--- src/rtl/traffic_light_pkg.sv ---
// Shared types and default timing for the two-road traffic light controller.
package traffic_light_pkg;

  // Controller phases; 3-bit encoding, seven states in service order.
  typedef enum logic [2:0] {
    AR_INIT  = 3'd0,
    NS_G     = 3'd1,
    NS_Y     = 3'd2,
    AR_NS2EW = 3'd3,
    EW_G     = 3'd4,
    EW_Y     = 3'd5,
    AR_EW2NS = 3'd6
  } tlc_state_e;

  // Default phase durations in clock cycles.
  localparam int DEF_NS_MIN_GREEN = 50;
  localparam int DEF_EW_GREEN     = 30;
  localparam int DEF_YELLOW       = 5;
  localparam int DEF_ALL_RED      = 2;
  localparam int DEF_TIMER_W      = 8;

  // One direction's signal head.
  typedef struct packed {
    logic red;
    logic yellow;
    logic green;
  } lamp_t;

  localparam lamp_t LAMP_RED    = '{red: 1'b1, yellow: 1'b0, green: 1'b0};
  localparam lamp_t LAMP_YELLOW = '{red: 1'b0, yellow: 1'b1, green: 1'b0};
  localparam lamp_t LAMP_GREEN  = '{red: 1'b0, yellow: 1'b0, green: 1'b1};

endpackage

--- src/rtl/tlc_phase_timer.sv ---
// Per-phase cycle counter: synchronous clear, counts up, saturates at all-ones
// so an indefinitely held phase never wraps back under its minimum.
module tlc_phase_timer #(
  parameter int TIMER_W = 8
) (
  input  logic               clk,
  input  logic               rst,
  input  logic               i_clear,
  output logic [TIMER_W-1:0] o_count
);

  localparam logic [TIMER_W-1:0] COUNT_MAX = {TIMER_W{1'b1}};

  logic [TIMER_W-1:0] r_count;

  // Count cycles within the current phase; reset and clear both return to 0.
  always_ff @(posedge clk) begin
    // NOTE: registers use non-blocking assignments so every flop samples
    // pre-edge values, independent of statement order between blocks.
    if (!rst) begin
      r_count <= '0;
    end else if (i_clear) begin
      r_count <= '0;
    end else if (r_count != COUNT_MAX) begin
      r_count <= r_count + TIMER_W'(1);
    end
  end

  assign o_count = r_count;

endmodule

--- src/rtl/traffic_light_controller.sv ---
// Two-road intersection controller. NS is the default-green main road; EW is
// served on demand from a synchronous vehicle sensor. Moore FSM: lamps decode
// only the state register, so the sensor never reaches an output directly.
module traffic_light_controller
  import traffic_light_pkg::*;
#(
  parameter int NS_MIN_GREEN = DEF_NS_MIN_GREEN,
  parameter int EW_GREEN     = DEF_EW_GREEN,
  parameter int YELLOW       = DEF_YELLOW,
  parameter int ALL_RED      = DEF_ALL_RED,
  parameter int TIMER_W      = DEF_TIMER_W
) (
  input  logic clk,
  input  logic rst,
  input  logic sensor,
  output logic NS_Red,
  output logic NS_Yellow,
  output logic NS_Green,
  output logic EW_Red,
  output logic EW_Yellow,
  output logic EW_Green
);

  // A phase of duration D ends on the edge where the timer reads D-1.
  localparam logic [TIMER_W-1:0] NS_MIN_LAST  = TIMER_W'(NS_MIN_GREEN - 1);
  localparam logic [TIMER_W-1:0] EW_GREEN_LAST = TIMER_W'(EW_GREEN - 1);
  localparam logic [TIMER_W-1:0] YELLOW_LAST  = TIMER_W'(YELLOW - 1);
  localparam logic [TIMER_W-1:0] ALL_RED_LAST = TIMER_W'(ALL_RED - 1);

  tlc_state_e         r_state;
  tlc_state_e         w_next_state;
  logic               r_req_q;
  logic               w_pending;
  logic               w_state_change;
  logic               w_enter_ew_g;
  logic [TIMER_W-1:0] w_timer;
  lamp_t              w_ns_lamp;
  lamp_t              w_ew_lamp;

  assign w_pending      = r_req_q | sensor;
  assign w_state_change = (w_next_state != r_state);
  assign w_enter_ew_g   = (w_next_state == EW_G) && (r_state != EW_G);

  tlc_phase_timer #(
    .TIMER_W (TIMER_W)
  ) u_phase_timer (
    .clk     (clk),
    .rst     (rst),
    .i_clear (w_state_change),
    .o_count (w_timer)
  );

  // State register; reset always lands in the all-red start-up phase.
  always_ff @(posedge clk) begin
    if (!rst) begin
      r_state <= AR_INIT;
    end else begin
      r_state <= w_next_state;
    end
  end

  // EW demand latch: the sensor is ignored while EW is already green, and
  // entering EW green consumes the request even if the sensor is still high.
  always_ff @(posedge clk) begin
    if (!rst) begin
      r_req_q <= 1'b0;
    end else if (w_enter_ew_g) begin
      r_req_q <= 1'b0;
    end else if (sensor && (r_state != EW_G)) begin
      r_req_q <= 1'b1;
    end
  end

  // Next-state logic: timed phases advance in a fixed ring; NS green waits
  // for both its minimum time and EW demand.
  always_comb begin
    // NOTE: default assigned first so no path through the case leaves the
    // signal unassigned, which would otherwise infer a latch.
    w_next_state = r_state;
    case (r_state)
      AR_INIT:  if (w_timer == ALL_RED_LAST) w_next_state = NS_G;
      NS_G:     if ((w_timer >= NS_MIN_LAST) && w_pending) w_next_state = NS_Y;
      NS_Y:     if (w_timer == YELLOW_LAST) w_next_state = AR_NS2EW;
      AR_NS2EW: if (w_timer == ALL_RED_LAST) w_next_state = EW_G;
      EW_G:     if (w_timer == EW_GREEN_LAST) w_next_state = EW_Y;
      EW_Y:     if (w_timer == YELLOW_LAST) w_next_state = AR_EW2NS;
      AR_EW2NS: if (w_timer == ALL_RED_LAST) w_next_state = NS_G;
      default:  w_next_state = AR_INIT;
    endcase
  end

  // Lamp decode from the state register only; red unless the phase says otherwise.
  always_comb begin
    w_ns_lamp = LAMP_RED;
    w_ew_lamp = LAMP_RED;
    case (r_state)
      NS_G:    w_ns_lamp = LAMP_GREEN;
      NS_Y:    w_ns_lamp = LAMP_YELLOW;
      EW_G:    w_ew_lamp = LAMP_GREEN;
      EW_Y:    w_ew_lamp = LAMP_YELLOW;
      default: ;
    endcase
  end

  assign NS_Red    = w_ns_lamp.red;
  assign NS_Yellow = w_ns_lamp.yellow;
  assign NS_Green  = w_ns_lamp.green;
  assign EW_Red    = w_ew_lamp.red;
  assign EW_Yellow = w_ew_lamp.yellow;
  assign EW_Green  = w_ew_lamp.green;

endmodule

--- config.mk ---
export PLATFORM = asap7
export DESIGN_NAME = traffic_light_controller
export DESIGN_NICKNAME = d
export VERILOG_FILES = /design/src/rtl/traffic_light_pkg.sv /design/src/rtl/tlc_phase_timer.sv /design/src/rtl/traffic_light_controller.sv
export SDC_FILE = /design/constraint.sdc
export NUM_CORES = 1
export LEC_CHECK = 0
export ABC_CLOCK_PERIOD_IN_PS = 480
export BUFFER_PORTS_ARGS = -buffer_cell BUFx3_ASAP7_75t_R
export CORE_UTILIZATION = 49
export CORNER = WC
export CTS_CLUSTER_DIAMETER = 30
export DETAILED_ROUTE_END_ITERATION = 6
export PLACE_DENSITY = 0.83
export SLEW_MARGIN = 15
export SYNTH_ARGS = -nofsm -noshare
export SYNTH_HDL_FRONTEND = slang
export SYNTH_HIERARCHICAL = 1
export SYNTH_MINIMUM_KEEP_SIZE = 0
export SYNTH_SLANG_ARGS = --single-unit
--- constraint.sdc ---
# times in ps, capacitances in fF
create_clock -name clk -period 480 [get_ports clk]
set_input_delay 24 -clock clk [delete_from_list [all_inputs] [get_ports clk]]
set_output_delay 24 -clock clk [all_outputs]
set_load 1 [all_outputs]
* Word level (Yosys, flattened, before mapping)
Cells that the tools add are included.
** Operators by class
- Reduce and logical (&&, ||, !) cells :: 7
- Equal/unequal tests :: 13
- Order comparisons :: 1
- Add/sub/neg operators :: 1
- Muxes and demuxes :: 9
- Bitwise operators :: 2
** Operator list (count)
- $mux W3 :: 6
- $pmux W3 S6 :: 1
- $eq A3 B3 Y1 const B :: 4
- $pmux W3 S2 :: 2
- $add A8 B1 Y8 const B :: 1
- $eq A8 B1 Y1 const B :: 1
- $eq A8 B3 Y1 const B :: 1
- $eq A8 B5 Y1 const B :: 1
- $ge A8 B6 Y1 const B :: 1
- $ne A8 B8 Y1 const B :: 1
- $eq A3 B2 Y1 const B :: 2
- $reduce_or A2 Y1 :: 3
- $eq A3 B1 Y1 const B :: 1
- $logic_and A1 B1 Y1 :: 3
- $logic_not A3 Y1 :: 1
- $ne A3 B3 Y1 :: 1
- $ne A3 B3 Y1 const B :: 1
- $not A1 Y1 :: 1
- $or A1 B1 Y1 :: 1
** Word-level totals
- Register bits after elaboration :: 12
- Input port bits :: 3
- Logic and storage cells :: 36

* Depth between registers and ports, before layout
- Depth after elaboration :: 7
- Mapped depth :: 10

* Modules after synthesis
Netlist, hierarchy kept.
** By module, submodules not included
- traffic_light_controller :: cells an instance 58, area an instance 7.042 um2, sequential area each 1.166 um2, instances 1
- tlc_phase_timer :: cells an instance 47, area an instance 5.876 um2, sequential area each 2.333 um2, instances 1

* Worst setup path after synthesis
Ideal clock, no wire load.
- Path type :: reg2reg
- Start point :: register u_phase_timer.r_count[0], in the netlist u_phase_timer/o_count[0]
- End point :: register u_phase_timer.r_count[5], in the netlist u_phase_timer/o_count[5]
- Cell stages (with the launch flop) :: 11
- Library setup time :: 26.8 ps
- Path buffers :: 1
- Data required time :: 453.2 ps
- Period minus slack after synthesis :: 538.9 ps
- Arrival :: 512.0 ps
- Slack :: -58.9 ps
- Cells stage by stage :: DFFHQNx1 INVx1 OR5x1 OA221x2 OR4x1 AND4x2 XNOR2x1 INVx1 AND2x2 OA211x2 BUFx6f
** On the way
- Cells in the longest elaborated chain, start to end :: 6
- Elaborated cells on any way between the ends :: 16
** RTL lines
- start: declaration :: RTL line tlc_phase_timer.sv:14 : logic [TIMER_W-1:0] r_count;
- start signal: assignment :: RTL line tlc_phase_timer.sv:25 : r_count <= r_count + TIMER_W'(1);
- $ge A8 B6 Y1 :: RTL line traffic_light_controller.sv:82 : NS_G: if ((w_timer >= NS_MIN_LAST) && w_pending) w_next_state = NS_Y;
- $logic_and A1 B1 Y1 :: RTL line traffic_light_controller.sv:82
- $mux W3 :: RTL line traffic_light_controller.sv:82
- $pmux W3 S6 (*) :: RTL line traffic_light_controller.sv:80 : case (r_state)
- $ne A3 B3 Y1 (*) :: RTL line traffic_light_controller.sv:41 : assign w_state_change = (w_next_state != r_state);
- named net w_state_change :: RTL line traffic_light_controller.sv:34 : logic w_state_change;
- $reduce_or A2 Y1 (no line) (*)
The timed path passes the listed nets; every way through them passes the cells marked *.
A chain may end at the register's enable or synchronous reset.

* Worst setup path in the final report
- Start point :: register u_phase_timer.r_count[7], in the netlist u_phase_timer/o_count[7]
- End point :: register u_phase_timer.r_count[3], in the netlist u_phase_timer/o_count[3]
Same word-level chain as after synthesis.

==> summary.txt <==
Timing
  – Tmin final: 483 ps
  – Clock skew: a little under 5 ps
  – # setup viols final: 1
  – Setup_tns: -3.37 ps
  – Final hold vios: 0
  – Slew headroom: 0.630
  – Max-slew violations: 0
  – Worst Tran Pin Value: approximately 120 ps
  – Final worst setup slack: -3.37 ps
  – Unrepaired setup endpoints after global routing: yes
  – Hold Slack: ~19 ps
  – Peak Freq: about 2100 MHz
  – Tcrit/Tclk final: 1.01

Worst setup path
  – R2R Path Start: u_phase_timer/o_count[7]
  – CP max FO: 5
  – FF-to-FF End: u_phase_timer/o_count[3]
  – Slowest-stage cell, CP: DFFHQNx1
  – Reg2Reg Depth: 10
  – CP Class: flip-flop to flip-flop
  – Crit path capture: u_phase_timer/o_count[3]
  – CP bufs+invs: 3
  – Most frequent CP cell: INVx1
  – CP max stage delay: 87 ps
  – Slack of the worst reg-to-reg path: -3 ps
  – Crit path max-delay family: simple AND/OR/NAND/NOR gates
  – Arrival @ worst endpoint: approximately 540 ps
  – Worst Path Required: 537 ps
  – WP depth: 10
  – CP Launch Point: u_phase_timer/o_count[7]
  – Critical-path cell list: INVx1 > BUFx2 > NOR2x1 > AND5x1 > OR3x1 > AND4x2 > XNOR2x1 > INVx1 > AND2x2 > OA211x2
  – Crit start category: flip-flop
  – Kind of end point of the critical path: flip-flop

Run status
  – Failing checks: setup timing
  – Outcome: finished, violations left

Clocking
  – H-tree Lvls: 1
  – Clock latency on the worst-skew pair: ~61 ps
  – Maximum buffer depth of the clock tree: 2
  – CTS Buf Count: 3
  – Clk slew on worst S/H paths: ~38 ps
  – Clock sinks: 12
  – CTS tree: done
  – Root buffer cell: BUFx2

Synthesis
  – Ys async rst share: 0
  – Top_reg_cell synth: DFFHQNx1
  – Yosys reg bits: 12
  – Synth Area per Inst: 0.123 sq um
  – Syn Nets: approximately 110
  – Synth area leaders: DFFHQNx1 27%, INVx1 5.4%, NOR2x1 5.4%
  – Yosys warning total: 33
  – Sequential-to-total area share from yosys stat: 0.271
  – Post-synth top area share: 0.271
  – Synth cell types: 33
  – Cells after synthesis: 105
  – Mapped cell area: between 10 and 15 sq um
  – Post-synth top area cell: DFFHQNx1

Pwr
  – Power per Cell Area: 5880 mW/mm^2
  – Power, Total: around 0.096 mW
  – Maximum VDD drop: about 0.0023 V
  – Leakage power: between 200 and 250 nW

Die
  – Die area: 50.9 sq um
  – Starting Density: 0.524
  – # IOs: 9
  – FP Rows: 18
  – Die Wd: 7.13 um
  – Die height: between 7 and 8 um
  – Core area: around 25 sq um

GRT
  – Vias in the first global route: just over 1000
  – Gr usage total: 0.0667
  – GRT overflow: 0
  – Global-route wire length before repair: approximately 440 um
  – Largest net degree at the start of global routing: 10

Route
  – M3 wire length: around 130 um
  – DRT M2 WL: approximately 92 um
  – First DRT Iteration DRCs: 22
  – Detail Route Antenna Nets: 0
  – Routed wire length: approximately 250 um
  – Via count: ~1100
  – Routed length per instance: between 1 and 1.5 um
  – DR pass1 iterations: 2
  – Vias per cell: approximately 6.1
  – DRC viols: 0
  – M4 WL post-DR: around 19 um

Final layout
  – Share of cells above drive strength 1: 0.500
  – Area grow syn2layout: 26.1%
  – Ant. Diodes: 0
  – Final Instance Count excl. Fillers: between 150 and 200
  – FILL cells: between 100 and 150
  – Final Cell Area: between 15 and 20 sq um
  – Layout Nets: between 100 and 150
  – Final core occ: 0.660

Placed design
  – Area after DPL: 15.5 sq um
  – Pre-CTS setup slack: -4.53 ps
  – Placer Congestion: just under 0.5
  – Placed Cells: between 150 and 200
  – I/O Buffers: 8
  – Post-DP HPWL: 197 um

Run
  – Max-cap viol count: 0

Min path
  – Hold Path Class: primary input to flip-flop
  – Worst Min Path Start: rst
[Yosys cell counts, types with 3 or more instances]
library cell	n
BUFx2	4
OR2x2	5
OR3x1	7
AND3x1	5
OR4x1	5
NAND2x1	3
INVx1	16
OA211x2	5
NOR2x1	8
DFFHQNx1	12
AO21x1	4
[flip-flops by register name (all words and copies together) (netlist names)]
register,flops
r_state,3
u_phase_timer/o_count,8
r_req_q,1
[cell type report]
type / instances / area, sq um / share of cell area
clock buffer: 4 / 0.335 / 0.0206
inverter: 20 / 1.52 / 0.0931
multi-input combinational: 66 / 7.28 / 0.447
sequential: 12 / 3.50 / 0.215
tap: 36 / 1.05 / 0.0645
timing repair buffer: 34 / 2.61 / 0.160
[what timing repair did]
| action | CTS | global route |
|---|---|---|
| pin swaps | 2 | 4 |
| endpoints found under the setup margin | 4 | 5 |
| setup buffers | 2 | 3 |
| hold buffers | 1 | 0 |
| resized for setup | 1 | 0 |
| endpoints found under the hold margin | 3 | 0 |
[kinds of logic after synthesis]
kind of cell | count (synthesis) | share of synthesized area
AND/OR/NAND/NOR | 42 | 0.309
flip-flops | 12 | 0.271
AO/OA/AOI/OAI | 21 | 0.216
buffers and inverters | 27 | 0.166
XOR/XNOR | 3 | 0.0384
[report_power, final]
| group | internal (mW) | total (mW) | switching, mW |
|---|---|---|---|
| sequential | 0.0280 | 0.0301 | 0.00206 |
| clock | 0.00794 | 0.0161 | 0.00815 |
| combinational | 0.0250 | 0.0496 | 0.0244 |
[per-layer routing]
layer | up-vias | share of wire | global-route usage
M2 | 570 | 0.37 | 0.124
M5 | 0 | 0.028 | 0.0186
M4 | 11 | 0.076 | 0.0232
M7 | - | 0 | 0
M1 | 421 | - | -
M3 | 55 | 0.53 | 0.154
M6 | 0 | 0 | 0
[worst min-delay path by stage]
stage	end	slack, ps	depth (start not counted)
after global placement	r_state[1]	63	2
final	r_state[1]	19	3
after detailed placement	r_state[1]	64	2
after floorplan	r_state[1]	29	1
after CTS	r_state[1]	18	3
after global routing	r_state[1]	16	3
[tightest hold or removal path: stages]
cell	delay (ps)
BUFx2	23
BUFx3	30
OA21x2	27
[cells in the final DEF, fill, tap and decap left out, drive strengths merged, types with 2 or more instances in the layout]
cell type,synthesis,layout
BUF,7,38
INV,19,19
DFFHQN,12,12
NOR2,8,8
OR3,7,7
OR4,6,6
AND3,5,5
OR2,5,5
OA211,5,5
AO21,4,4
NAND2,3,3
XOR2,2,2
OR5,2,2
AND5,2,2
OA21,2,2
AND2,2,2
AOI211,2,2
OAI21,2,2
Power figures use the tool's default switching activity.
